**config.mk**
```make
export PLATFORM = asap7
export DESIGN_NAME = sp_mem_arb
export DESIGN_NICKNAME = d
export VERILOG_FILES = /design/src/rtl/sp_mem_arb.sv
export SDC_FILE = /design/constraint.sdc
export NUM_CORES = 1
export LEC_CHECK = 0
export BUFFER_PORTS_ARGS = -buffer_cell BUFx2_ASAP7_75t_R
export CAP_MARGIN = 20
export CELL_PAD_IN_SITES_DETAIL_PLACEMENT = 0
export CELL_PAD_IN_SITES_GLOBAL_PLACEMENT = 1
export CORE_ASPECT_RATIO = 0.7
export CORE_MARGIN = 1
export CORE_UTILIZATION = 38
export CORNER = BC
export CTS_CLUSTER_SIZE = 24
export DETAILED_ROUTE_END_ITERATION = 12
export PLACE_DENSITY = 0.92
export SETUP_SLACK_MARGIN = 2.0
export SYNTH_ARGS = -nofsm -noshare
export SYNTH_HDL_FRONTEND = slang
export SYNTH_SLANG_ARGS = --single-unit
```
**constraint.sdc**
```tcl
# times in ps, capacitances in fF
create_clock -name clk -period 340 [get_ports clk]
set_input_delay 17 -clock clk [delete_from_list [all_inputs] [get_ports clk]]
set_output_delay 17 -clock clk [all_outputs]
set_load 0.5 [all_outputs]
```
**src/rtl/sp_mem_arb.sv**
```systemverilog
// Round-robin arbiter for two clients sharing one single-port RAM.
// After reset it optionally sweeps every RAM word to INIT_VALUE before granting requests.
module sp_mem_arb #(
    parameter int                    DATA_WIDTH = 32,
    parameter int                    ADDR_WIDTH = 8,
    parameter bit                    INIT_EN    = 1'b1,
    parameter logic [DATA_WIDTH-1:0] INIT_VALUE = '0
) (
    input  logic                  clk,
    input  logic                  rst,
    output logic                  init_done,

    input  logic                  p0_req_valid,
    output logic                  p0_req_ready,
    input  logic                  p0_req_we,
    input  logic [ADDR_WIDTH-1:0] p0_req_addr,
    input  logic [DATA_WIDTH-1:0] p0_req_din,
    output logic                  p0_rsp_valid,
    output logic [DATA_WIDTH-1:0] p0_rsp_data,

    input  logic                  p1_req_valid,
    output logic                  p1_req_ready,
    input  logic                  p1_req_we,
    input  logic [ADDR_WIDTH-1:0] p1_req_addr,
    input  logic [DATA_WIDTH-1:0] p1_req_din,
    output logic                  p1_rsp_valid,
    output logic [DATA_WIDTH-1:0] p1_rsp_data,

    output logic                  mem_we,
    output logic [ADDR_WIDTH-1:0] mem_addr,
    output logic [DATA_WIDTH-1:0] mem_din,
    input  logic [DATA_WIDTH-1:0] mem_dout
);

    localparam logic [ADDR_WIDTH:0] LAST_ADDR = {1'b0, {ADDR_WIDTH{1'b1}}};

    typedef enum logic {
        ST_INIT,
        ST_RUN
    } state_t;

    state_t                  state;
    state_t                  state_next;
    logic [ADDR_WIDTH:0]     init_addr;
    logic                    last_gnt;
    logic                    gnt0;
    logic                    gnt1;
    logic                    run_ok;
    logic [ADDR_WIDTH-1:0]   addr_q;
    logic [DATA_WIDTH-1:0]   din_q;

    assign p0_rsp_data  = mem_dout;
    assign p1_rsp_data  = mem_dout;
    assign p0_req_ready = gnt0;
    assign p1_req_ready = gnt1;

    // Grant selection and RAM port mux; the port keeps its last address/data when idle.
    always_comb begin
        state_next = state;
        gnt0       = 1'b0;
        gnt1       = 1'b0;
        mem_we     = 1'b0;
        mem_addr   = addr_q;
        mem_din    = din_q;
        run_ok     = (state == ST_RUN) && !rst;

        if (state == ST_INIT) begin
            mem_we   = !rst;
            mem_addr = init_addr[ADDR_WIDTH-1:0];
            mem_din  = INIT_VALUE;
            if (init_addr == LAST_ADDR) begin
                state_next = ST_RUN;
            end
        end else begin
            gnt0 = run_ok && p0_req_valid && (!p1_req_valid || last_gnt);
            gnt1 = run_ok && p1_req_valid && (!p0_req_valid || !last_gnt);
            if (gnt0) begin
                mem_we   = p0_req_we;
                mem_addr = p0_req_addr;
                mem_din  = p0_req_din;
            end else if (gnt1) begin
                mem_we   = p1_req_we;
                mem_addr = p1_req_addr;
                mem_din  = p1_req_din;
            end
        end
    end

    always_ff @(posedge clk or posedge rst) begin
        if (rst) begin
            state        <= INIT_EN ? ST_INIT : ST_RUN;
            init_addr    <= '0;
            init_done    <= 1'b0;
            last_gnt     <= 1'b1;
            p0_rsp_valid <= 1'b0;
            p1_rsp_valid <= 1'b0;
            addr_q       <= '0;
            din_q        <= '0;
        end else begin
            state        <= state_next;
            addr_q       <= mem_addr;
            din_q        <= mem_din;
            p0_rsp_valid <= gnt0 && !p0_req_we;
            p1_rsp_valid <= gnt1 && !p1_req_we;
            if (state == ST_INIT) begin
                init_addr <= init_addr + (ADDR_WIDTH+1)'(1);
            end
            if (state_next == ST_RUN) begin
                init_done <= 1'b1;
            end
            if (gnt0) begin
                last_gnt <= 1'b0;
            end else if (gnt1) begin
                last_gnt <= 1'b1;
            end
        end
    end

endmodule

```
==> results of run 1 <==
worst max-delay path, cell delays in order, from the launching register on:
cell	delay, ps
DFFASRHQNx1	55
NAND2x1	23
NAND3x1	12
BUFx3	41
NAND2x1	47
OA31x2	36
BUFx2	14
logic make-up after synthesis:
kind of cell           count (synthesis)  synth area share, %
AO/OA/AOI/OAI                         88                 26.6
XOR/XNOR                               7                 2.16
flip-flops                            54                 39.3
buffers and inverters                 99                 13.8
other                                  1               0.0840
AND/OR/NAND/NOR                      105                 18.1
repair_timing:
item,CTS,global route
gates resized for setup,0,0
hold endpoints to repair,61,15
hold buffers,48,15
setup endpoints to repair,0,0
state kept, by name, indices dropped and copies added, names as in the netlist:
name,count
addr_q,8
din_q,32
init_addr,9
init_done,1
last_gnt,1
p0_rsp_valid,1
p1_rsp_valid,1
state,1
synthesized netlist by cell type:
cell type / n / area (sq um)
AND2x2: 41 / 3.59
AND3x1: 2 / 0.175
AO21x1: 3 / 0.262
AO222x2: 1 / 0.175
BUFx2: 80 / 5.83
BUFx3: 3 / 0.262
BUFx4f: 1 / 0.117
BUFx6f: 3 / 0.437
DFFASRHQNx1: 54 / 20.5
INVx1: 11 / 0.481
INVx2: 1 / 0.0583
NAND2x1: 12 / 1.05
NAND3x1: 1 / 0.160
NOR2x1: 39 / 3.41
NOR2x2: 1 / 0.146
OA211x2: 1 / 0.117
OA21x2: 38 / 3.88
OA221x2: 2 / 0.467
OA31x2: 38 / 8.31
OAI21x1: 3 / 0.350
OAI22x1: 2 / 0.292
OR2x2: 2 / 0.175
OR3x1: 3 / 0.262
OR4x1: 2 / 0.204
OR5x1: 2 / 0.233
TIEHIx1: 1 / 0.0437
XNOR2x2: 2 / 0.321
XOR2x2: 5 / 0.802
power breakdown:
part / internal, mW / switching (mW)
logic: 0.0301 / 0.0222
registers: 0.137 / 0.000342
clock network: 0.0723 / 0.0746
final cells by class:
class                      instances  area, sq um
fill                             599         65.9
multi-input combinational        200         24.4
sequential                        54         20.5
timing repair buffer             202         15.0
tie                               54         2.36
tap                               70         2.04
clock buffer                       8        0.991
inverter                          12        0.539
routing by layer:
layer	wire, microns	up-vias	GRT usage, %	share of wire (%)
M5	61	42	2.12	5.3
M6	6	0	0.520	0.52
M3	476	248	13.1	41
M7	0	-	0	0
M4	128	117	3.05	11
M1	-	1409	-	-
M2	479	2073	17.9	42
path summary, 6_finish.rpt:
| check | endpoint | cells past startpoint | from |
|---|---|---|---|
| setup / recovery | mem_addr[6] | 6 | last_gnt |
| hold / removal | din_q[24] | 3 | p0_req_din[24] |
| setup reg to reg | addr_q[3] | 5 | last_gnt |
| hold reg to reg | init_done | 2 | init_done |
| max in group asynchronous | din_q[16] | 4 | rst |
| min in group asynchronous | din_q[31] | 4 | rst |
==> metrics.md, run 1 <==
| Metric | Value |
|---|---|
| Final core occ | between 40 and 50% |
| Core ar. | 132 sq um |
| Leak pwr | about 36 nW |
| Worst hold path type | in2reg |
| Reg-to-reg setup timing slack | around 100 ps |
| WS Path Type | reg2out |
| CTS tree | done |
| Avg WL per Cell | 1.92 microns |
| Clk pin slew, worst setup/hold paths | around 22 ps |
| Longest Clk Path Bufs | 2 |
| Residual DRC | 0 |
| Max-slew headroom | a little under three fifths |
| Buffers on Ports | about 130 |
| Final net count | 647 |
| Post-route clock period utilization | between 80% and 90% |
| Detailed Route Iter0 Violations | 78 |
| Peak VDD IR | around 1.8 mV |
| DIE AREA | approximately 190 sq um |
| Final wirelength | ~1200 microns |
| Cell Count Post-Placement | around 530 |
| WP data required | between 300 and 400 ps |
| Seq/Total Area, Yosys | about two fifths |
| FP Rows | 35 |
| Setup Skew | around 2.7 ps |
| Max Cap Violations | 0 |
| Final setup vio count | 0 |
| Endpoint class of the critical path | primary output |
| ANT nets after route | 0 |
| First-pass GRT wire length | 1820 microns |
| Flops & latches, synth | between 50 and 60 |
| Final hold vios | 0 |
| I/O pins | 228 |
| Yosys warnings | 1 |
| CTS Sinks | 54 |
| Die width | 16.0 microns |
| DR pass1 iterations | 2 |
| Worst Path Arrival | 281 ps |
| Netlist cell types | 28 |
| Status | finished clean |
| Final Worst Setup Slack | 42.1 ps |
| Routed via count | between 3000 and 4000 |
| Final instance area | between 60 and 70 sq um |
| Die height | between 10 and 15 microns |
| Final Power | 0.337 mW |
| Commonest cells after routing, fill and taps aside | 195 x BUFx2, 54 x DFFASRHQNx1, 54 x TIEHIx1 |
| Vias/cell | approximately 6.5 |
| Post-Syn Area | about 52 sq um |
| RSZ-0062 raised after global routing | no |
| Clock root cell | BUFx4 |
| Mean Syn Cell Area | between 0.1 and 0.15 sq um |
| Min cycle time layout | approximately 300 ps |
| H-tree lvl count | 2 |
| Total GRT Usage | ~7.4% |
| Synth Instances | 354 |
| Max Freq | around 3.4 GHz |
| Proportion of layout cells with a drive suffix above 1 | 64.5% |
| Skew-Pair Late Insertion Delay | 44 ps |
| GP Congestion | between 0.5 and 0.6 |
| Post-Layout Cell Count | 600 |
| Hold slack | ~1.7 ps |
| Vias in the first global route | 3678 |
| Slew of the pin with the lowest slew margin | about 140 ps |
| Largest net degree at the start of global routing | between 40 and 50 |
| Max FO, Critical Path | 42 |
| HPWL after DPL | about 810 microns |
| Setup TNS | 0 ps |
| Crit start category | flip-flop |
| Grt total ovfl | 0 |
| Setup Fix Bufs, Post-CTS | 0 |
| Num CTS Buffers | 5 |
| Place WS | approximately 100 ps |
| Pins Over Slew Limit | 0 |
| Initial core utilization | between 30 and 40% |
| Most common cell after layout, fill and taps aside | BUFx2 |
| DP Area | 60.2 sq um |
| Area grow syn2layout | 26.2% |
| Antenna fix cells | 0 |
| Cell Pwr Density | 5120 nW/um^2 |
Power figures use the tool's default switching activity.
==> run 2, diff against run 1 <==
ABC_AREA = 1   (was not set)
==> run 2 against run 1 <==
Register-to-register slack got worse by 37 ps. Fmax decreased by 8.2%. Worst hold slack about the same. Non-clock buffer count increased by 63. Clock skew increased by 0.41 ps.
==> metrics.md, run 2 <==
| Metric | Value |
|---|---|
| Initial core utilization | 38.6% (was 39.6%) |
| Final wirelength | 1330 microns (was 1150 microns) |
| Worst hold path type | in2reg (unchanged) |
| Flops & latches, synth | 54 (unchanged) |
| RSZ-0062 raised after global routing | no (unchanged) |
| Slew of the pin with the lowest slew margin | 176 ps (was 136 ps) |
| Leak pwr | 40.6 nW (was 35.6 nW) |
| Num CTS Buffers | 5 (unchanged) |
| Largest net degree at the start of global routing | 43 (unchanged) |
| Antenna fix cells | 0 (unchanged) |
| Status | finished clean (unchanged) |
| Share of Yosys cell area claimed by the top area cell type | 37.0% (was 39.3%) |
| Synth area leaders | DFFASRHQNx1 37%, OAI21x1 12%, BUFx2 11% (was DFFASRHQNx1 39%, OA31x2 16%, BUFx2 11%) |
| GR peak layer | M2 (unchanged) |
| Endpoint class of the critical path | primary output (unchanged) |
| Final setup vio count | 0 (unchanged) |
| Worst hold start | p1_req_addr[1] (was p0_req_din[24]) |
| Routing usage on M2 | 17.5% (was 17.9%) |
| WHS Endpoint | addr_q[1] (was din_q[24]) |
| Max Freq | 3.08 GHz (was 3.36 GHz) |
| Worst hold path cell count | 5 (was 3) |
| Pins Over Slew Limit | 0 (unchanged) |
| Peak VDD IR | 1.89 mV (was 1.81 mV) |
| WS Path Type | reg2out (unchanged) |
| Mean Syn Cell Area | 0.133 sq um (was 0.147 sq um) |
| Worst r2r src | last_gnt (unchanged) |
| Detailed Route Iter0 Violations | 116 (was 78) |
| Max reg flops | 32 (unchanged) |
| Final net count | 772 (was 647) |
| Max-slew headroom | 45.1% (was 57.4%) |
| R2r endpoint | din_q[23] (was addr_q[3]) |
| Grt total ovfl | 0 (unchanged) |
| I/O pins | 228 (unchanged) |
| DRT M2 WL | 449 microns (was 479 microns) |
| Async set or reset register ratio after synthesis | 100% (unchanged) |
| Area grow syn2layout | 32.3% (was 26.2%) |
| Post-route clock period utilization | 95.4% (was 87.6%) |
| HPWL after DPL | 916 microns (was 813 microns) |
| Synth Instances | 418 (was 354) |
| WP data required | 323 ps (about the same) |
| Skew-Pair Late Insertion Delay | 45 ps (was 44 ps) |
| Ys flop type | DFFASRHQNx1 (unchanged) |
| Avg WL per Cell | 1.83 microns (was 1.92 microns) |
| Clock root cell | BUFx4 (unchanged) |
| Cell Pwr Density | 4560 nW/um^2 (was 5120 nW/um^2) |
| Proportion of layout cells with a drive suffix above 1 | 45.3% (was 64.5%) |
| FP Rows | 37 (was 35) |
| Die height | 12.1 microns (was 11.8 microns) |
| Residual DRC | 0 (unchanged) |
| Yosys warnings | 1 (unchanged) |
| DIE AREA | 199 sq um (was 189 sq um) |
| DP Area | 63.5 sq um (was 60.2 sq um) |
| Max FO, Critical Path | 26 (was 42) |
| ANT nets after route | 0 (unchanged) |
| Min cycle time layout | 325 ps (was 298 ps) |
| Commonest cells after routing, fill and taps aside | 254 x BUFx2, 65 x NOR2x1, 57 x OAI21x1 (was 195 x BUFx2, 54 x DFFASRHQNx1, 54 x TIEHIx1) |
| Netlist cell types | 25 (was 28) |
| Setup TNS | 0 ps (unchanged) |
| Die width | 16.4 microns (was 16.0 microns) |
| GP Congestion | 0.519 (was 0.532) |
| Vias in the first global route | 4645 (was 3678) |
| First-pass GRT wire length | 2140 microns (was 1820 microns) |
| DR pass1 iterations | 2 (unchanged) |
| Synth area leader | DFFASRHQNx1 (unchanged) |
| Top flop regs | din_q: 32 flops, init_addr: 9 flops, addr_q: 8 flops (unchanged) |
| Post-Syn Area | 55.4 sq um (was 52.1 sq um) |
| Longest Clk Path Bufs | 2 (unchanged) |
| M3 Use GR | 16.1% (was 13.1%) |
| Worst Path Arrival | 308 ps (was 281 ps) |
| Buffers on Ports | 131 (unchanged) |
| Core ar. | 143 sq um (was 132 sq um) |
| Setup Skew | 3.12 ps (was 2.71 ps) |
| H-tree lvl count | 2 (unchanged) |
| Reg-to-reg setup timing slack | 68 ps (was 104 ps) |
| CTS tree | done (unchanged) |
| Routed via count | 4530 (was 3889) |
| Reg2Reg Depth | 10 (was 5) |
| Final hold vios | 0 (unchanged) |
| Max Cap Violations | 0 (unchanged) |
| Setup Fix Bufs, Post-CTS | 0 (unchanged) |
| CTS Sinks | 54 (unchanged) |
| Vias/cell | 6.21 (was 6.48) |
| Wire length on M3 | 621 microns (was 476 microns) |
| Seq/Total Area, Yosys | 37.0% (was 39.3%) |
| Most common cell after layout, fill and taps aside | BUFx2 (unchanged) |
| GR Util M4 | 3.64% (was 3.05%) |
| Crit start category | flip-flop (unchanged) |
| Final instance area | 73.3 sq um (was 65.7 sq um) |
| Top reg by flops | din_q (unchanged) |
| Clk pin slew, worst setup/hold paths | 23 ps (was 22 ps) |
| List of most frequent post-synthesis cells | 82 x BUFx2, 65 x NOR2x1, 57 x OAI21x1, 54 x DFFASRHQNx1, 45 x AOI21x1 (was 80 x BUFx2, 54 x DFFASRHQNx1, 41 x AND2x2, 39 x NOR2x1) |
| WL M4 | 172 microns (was 128 microns) |
| Total GRT Usage | 8.27% (was 7.39%) |
| Most numerous cell in the Yosys netlist | BUFx2 (unchanged) |
## run 2: kinds of logic after synthesis
kind of cell	after synthesis	share of synthesized area (%)
compound gates	106	22.2
xor+xnor	4	1.16
buf+inv	117	15.2
flops	54	37.0
other cells	1	0.0790
simple gates	136	24.3
## run 2: power breakdown
group          total [mW]  internal, mW  leakage (nW)  switching, mW
clock               0.132        0.0521         0.631         0.0803
sequential          0.136         0.136          5.55       0.000119
combinational      0.0657        0.0348          34.4         0.0308
total               0.334         0.223          40.6          0.111
## run 2: layout make-up
class | instances | area (sq um)
clock buffer | 6 | 0.685
tie | 54 | 2.36
fill | 720 | 70.2
clock inverter | 2 | 0.146
sequential | 54 | 20.5
multi-input combinational | 246 | 26.4
timing repair buffer | 265 | 19.7
inverter | 28 | 1.31
tap | 74 | 2.16
## run 2: what timing repair did
item / CTS / global route
hold buffers: 123 / 0
endpoints found under the hold margin: 42 / 0
setup endpoints to repair: 0 / 24
resized for setup: 0 / 1
## run 2: layer usage
metal	vias up	share of wire, %
M1	1706	-
M2	2362	34
M3	292	47
M4	128	13
M5	42	5.9
M6	0	0.68
M7	-	0
## run 2: worst max path at each step
stage / startpoint / end / slack, ps
6_report: state / mem_din[27] / 15
5_1_grt: state / mem_din[28] / 3
4_1_cts: state / mem_din[3] / 6
3_5_place_dp: state / mem_din[3] / 58
3_3_place_gp: state / mem_din[7] / 66
2_1_floorplan: state / mem_din[24] / 153
## run 2: worst max-delay path: stages (launching register included)
cell,delay (ps)
DFFASRHQNx1,52
NOR2x2,13
INVx1,9
AOI21x1,46
INVx3,47
BUFx6f,34
OAI21x1,17
AOI21x1,11
BUFx2,17
## run 2: through the flow
step	setup slack [ps]	power, mW	util, %	hold slack [ps]	std cells
2_1_floorplan	153	0.172	-	12.7	471
3_3_place_gp	65.5	0.185	44.2	28.5	598
3_5_place_dp	58.2	0.185	44.2	28.2	598
4_1_cts	5.65	0.337	51.1	0.212	729
5_1_grt	3.22	0.347	51.1	0.191	729
6_report	15.5	0.334	51.1	1.66	729
==> run 3, diff against run 2 <==
PLACE_DENSITY = 0.93   (was 0.92)
==> run 3 against run 2 <==
Utilization unchanged. Sequential share of layout area unchanged. Worst hold slack improved by 0.073 ps. Clock power increased by 11%. Largest cell class unchanged.
==> metrics.md, run 3 (synthesis results as in run 2) <==
| Metric | Value |
|---|---|
| Status | finished clean (unchanged) |
| Top reg by flops | din_q (unchanged) |
| Skew-Pair Late Insertion Delay | 44 ps (was 45 ps) |
| Residual DRC | 0 (unchanged) |
| Routed via count | 4472 (was 4530) |
| Commonest cells after routing, fill and taps aside | 249 x BUFx2, 65 x NOR2x1, 57 x OAI21x1 (was 254 x BUFx2, 65 x NOR2x1, 57 x OAI21x1) |
| Vias in the first global route | 4594 (was 4645) |
| RSZ-0062 raised after global routing | no (unchanged) |
| Number of fill cells | 736 (was 720) |
| Leak pwr | 40.6 nW (about the same) |
| Cell Count Post-Placement | 600 (was 598) |
| Reg-to-reg setup timing slack | 96 ps (was 68 ps) |
| WHS Endpoint | addr_q[1] (unchanged) |
| First-pass GRT wire length | 2110 microns (was 2140 microns) |
| Clock root cell | BUFx4 (unchanged) |
| Slowest CP cell | DFFASRHQNx1 (unchanged) |
| Final hold vios | 0 (unchanged) |
| FP Rows | 37 (unchanged) |
| Setup Fix Bufs, Post-CTS | 0 (unchanged) |
| ANT nets after route | 0 (unchanged) |
| Max-slew headroom | 49.8% (was 45.1%) |
| DIE AREA | 199 sq um (unchanged) |
| Setup Skew | 2.78 ps (was 3.12 ps) |
| Post-Layout Cell Count | 725 (was 729) |
| Cell Pwr Density | 4760 nW/um^2 (was 4560 nW/um^2) |
| R2r endpoint | din_q[18] (was din_q[23]) |
| Worst hold path type | in2reg (unchanged) |
| Reg2Reg Depth | 6 (was 10) |
| CTS tree | done (unchanged) |
| CP max stage delay | 57 ps (was 52 ps) |
| Max Freq | 3.40 GHz (was 3.08 GHz) |
| Endpoint class of the critical path | primary output (unchanged) |
| Crit path max-delay family | buffers and inverters (unchanged) |
| Hold slack | 1.73 ps (was 1.66 ps) |
| Worst r2r src | state (was last_gnt) |
| Buffers on Ports | 131 (unchanged) |
| Hold_buf cts | 116 (was 123) |
| Setup TNS | 0 ps (unchanged) |
| CP Buf/Inv Count | 4 (unchanged) |
| Final net count | 768 (was 772) |
| CP Cell Sequence | BUFx3 -> INVx2 -> BUFx3 -> OAI21x1 -> OAI21x1 -> BUFx2 (was NOR2x2 -> INVx1 -> AOI21x1 -> INVx3 -> BUFx6f -> OAI21x1 -> AOI21x1 -> BUFx2) |
| Num CTS Buffers | 5 (unchanged) |
| Min cycle time layout | 294 ps (was 325 ps) |
| Crit start category | flip-flop (unchanged) |
| Longest Clk Path Bufs | 2 (unchanged) |
| Worst hold path cell count | 5 (unchanged) |
| Sequential Area | 20.5 sq um (unchanged) |
| Die height | 12.1 microns (unchanged) |
| Antenna fix cells | 0 (unchanged) |
| DR pass1 iterations | 3 (was 2) |
| Proportion of layout cells with a drive suffix above 1 | 45.0% (was 45.3%) |
| Area grow syn2layout | 32.3% (unchanged) |
| CTS Sinks | 54 (unchanged) |
| Final setup vio count | 0 (unchanged) |
| Final wirelength | 1290 microns (was 1330 microns) |
| WS Path Type | reg2out (unchanged) |
| Grt total ovfl | 0 (unchanged) |
| GP Congestion | 0.556 (was 0.519) |
| Core ar. | 143 sq um (unchanged) |
| H-tree lvl count | 2 (unchanged) |
| Pins Over Slew Limit | 0 (unchanged) |
| I/O pins | 228 (unchanged) |
| Max Cap Violations | 0 (unchanged) |
| Post-route clock period utilization | 86.4% (was 95.4%) |
| WP data required | 323 ps (about the same) |
| Initial core utilization | 38.6% (unchanged) |
| Multi-input logic area | 26.4 sq um (unchanged) |
| HPWL after DPL | 924 microns (was 916 microns) |
| Clk pin slew, worst setup/hold paths | 22 ps (was 23 ps) |
| Largest net degree at the start of global routing | 32 (was 43) |
| Peak VDD IR | 2.74 mV (was 1.89 mV) |
| Worst hold start | p1_req_addr[1] (unchanged) |
| Max reg flops | 32 (unchanged) |
| Detailed Route Iter0 Violations | 89 (was 116) |
| Vias/cell | 6.17 (was 6.21) |
| Most common cell after layout, fill and taps aside | BUFx2 (unchanged) |
| Total GRT Usage | 8.05% (was 8.27%) |
| PostCTS Resize Cnt | 0 (unchanged) |
| Final Power | 0.349 mW (was 0.334 mW) |
| Top flop regs | din_q: 32 flops, init_addr: 9 flops, addr_q: 8 flops (unchanged) |
| Die width | 16.4 microns (unchanged) |
| Avg WL per Cell | 1.78 microns (was 1.83 microns) |
| Max FO, Critical Path | 22 (was 26) |
| Slew of the pin with the lowest slew margin | 161 ps (was 176 ps) |
| Worst Path Arrival | 277 ps (was 308 ps) |
[run 3: cell types whose count changed in the layout (fill, tap and decap cells not counted)]
cell	delta
BUFx12	+1
INVx3	-3
BUFx6f	+2
INVx2	+1
BUFx2	-5
[run 3: per-stage QoR]
stage               setup WS [ps]  util, %  instance area (sq um)
floorplan                     153        -                   57.7
global placement              101     44.4                   63.8
detailed placement           97.9     44.4                   63.8
CTS                          46.8     51.0                   73.2
global route                 34.5     51.1                   73.3
finish                       46.1     51.1                   73.3
[run 3: worst max-delay path by stage]
stage          startpoint          end  slack (ps)  depth (start not counted)
6_report            state  mem_addr[5]          46                          6
3_3_place_gp        state  mem_din[18]         101                          6
2_1_floorplan       state  mem_din[24]         153                          7
5_1_grt          last_gnt  mem_din[12]          35                          9
3_5_place_dp        state  mem_addr[5]          98                          6
4_1_cts             state  mem_addr[5]          47                          6
[run 3: layer usage]
layer / vias up / global-route usage (%) / wire, microns
M2: 2334 / 18.1 / 476
M4: 125 / 2.74 / 130
M6: 0 / 0.573 / 7
M1: 1698 / - / -
M5: 42 / 2.89 / 80
M7: - / 0 / 0
M3: 273 / 15.6 / 591
[run 3: where the power goes]
group	internal, mW	switching [mW]
clock network	0.0723	0.0747
logic	0.0350	0.0307
registers	0.136	0.000130
total	0.244	0.106
[run 3: worst register-to-register path, stage delays in order, from the launching register on]
cell	delay (ps)
DFFASRHQNx1	57
BUFx3	30
INVx2	53
BUFx3	42
OAI21x1	20
AOI21x1	14
BUFx2	16
[run 3: layout make-up]
| cell class | instances | share of cell area (%) |
|---|---|---|
| multi-input cells | 246 | 36.1 |
| well taps | 74 | 2.94 |
| repair buffers | 261 | 26.7 |
| flip-flops and latches | 54 | 27.9 |
| tie cells | 54 | 3.22 |
| clock buffers | 8 | 1.35 |
| inverters | 28 | 1.77 |
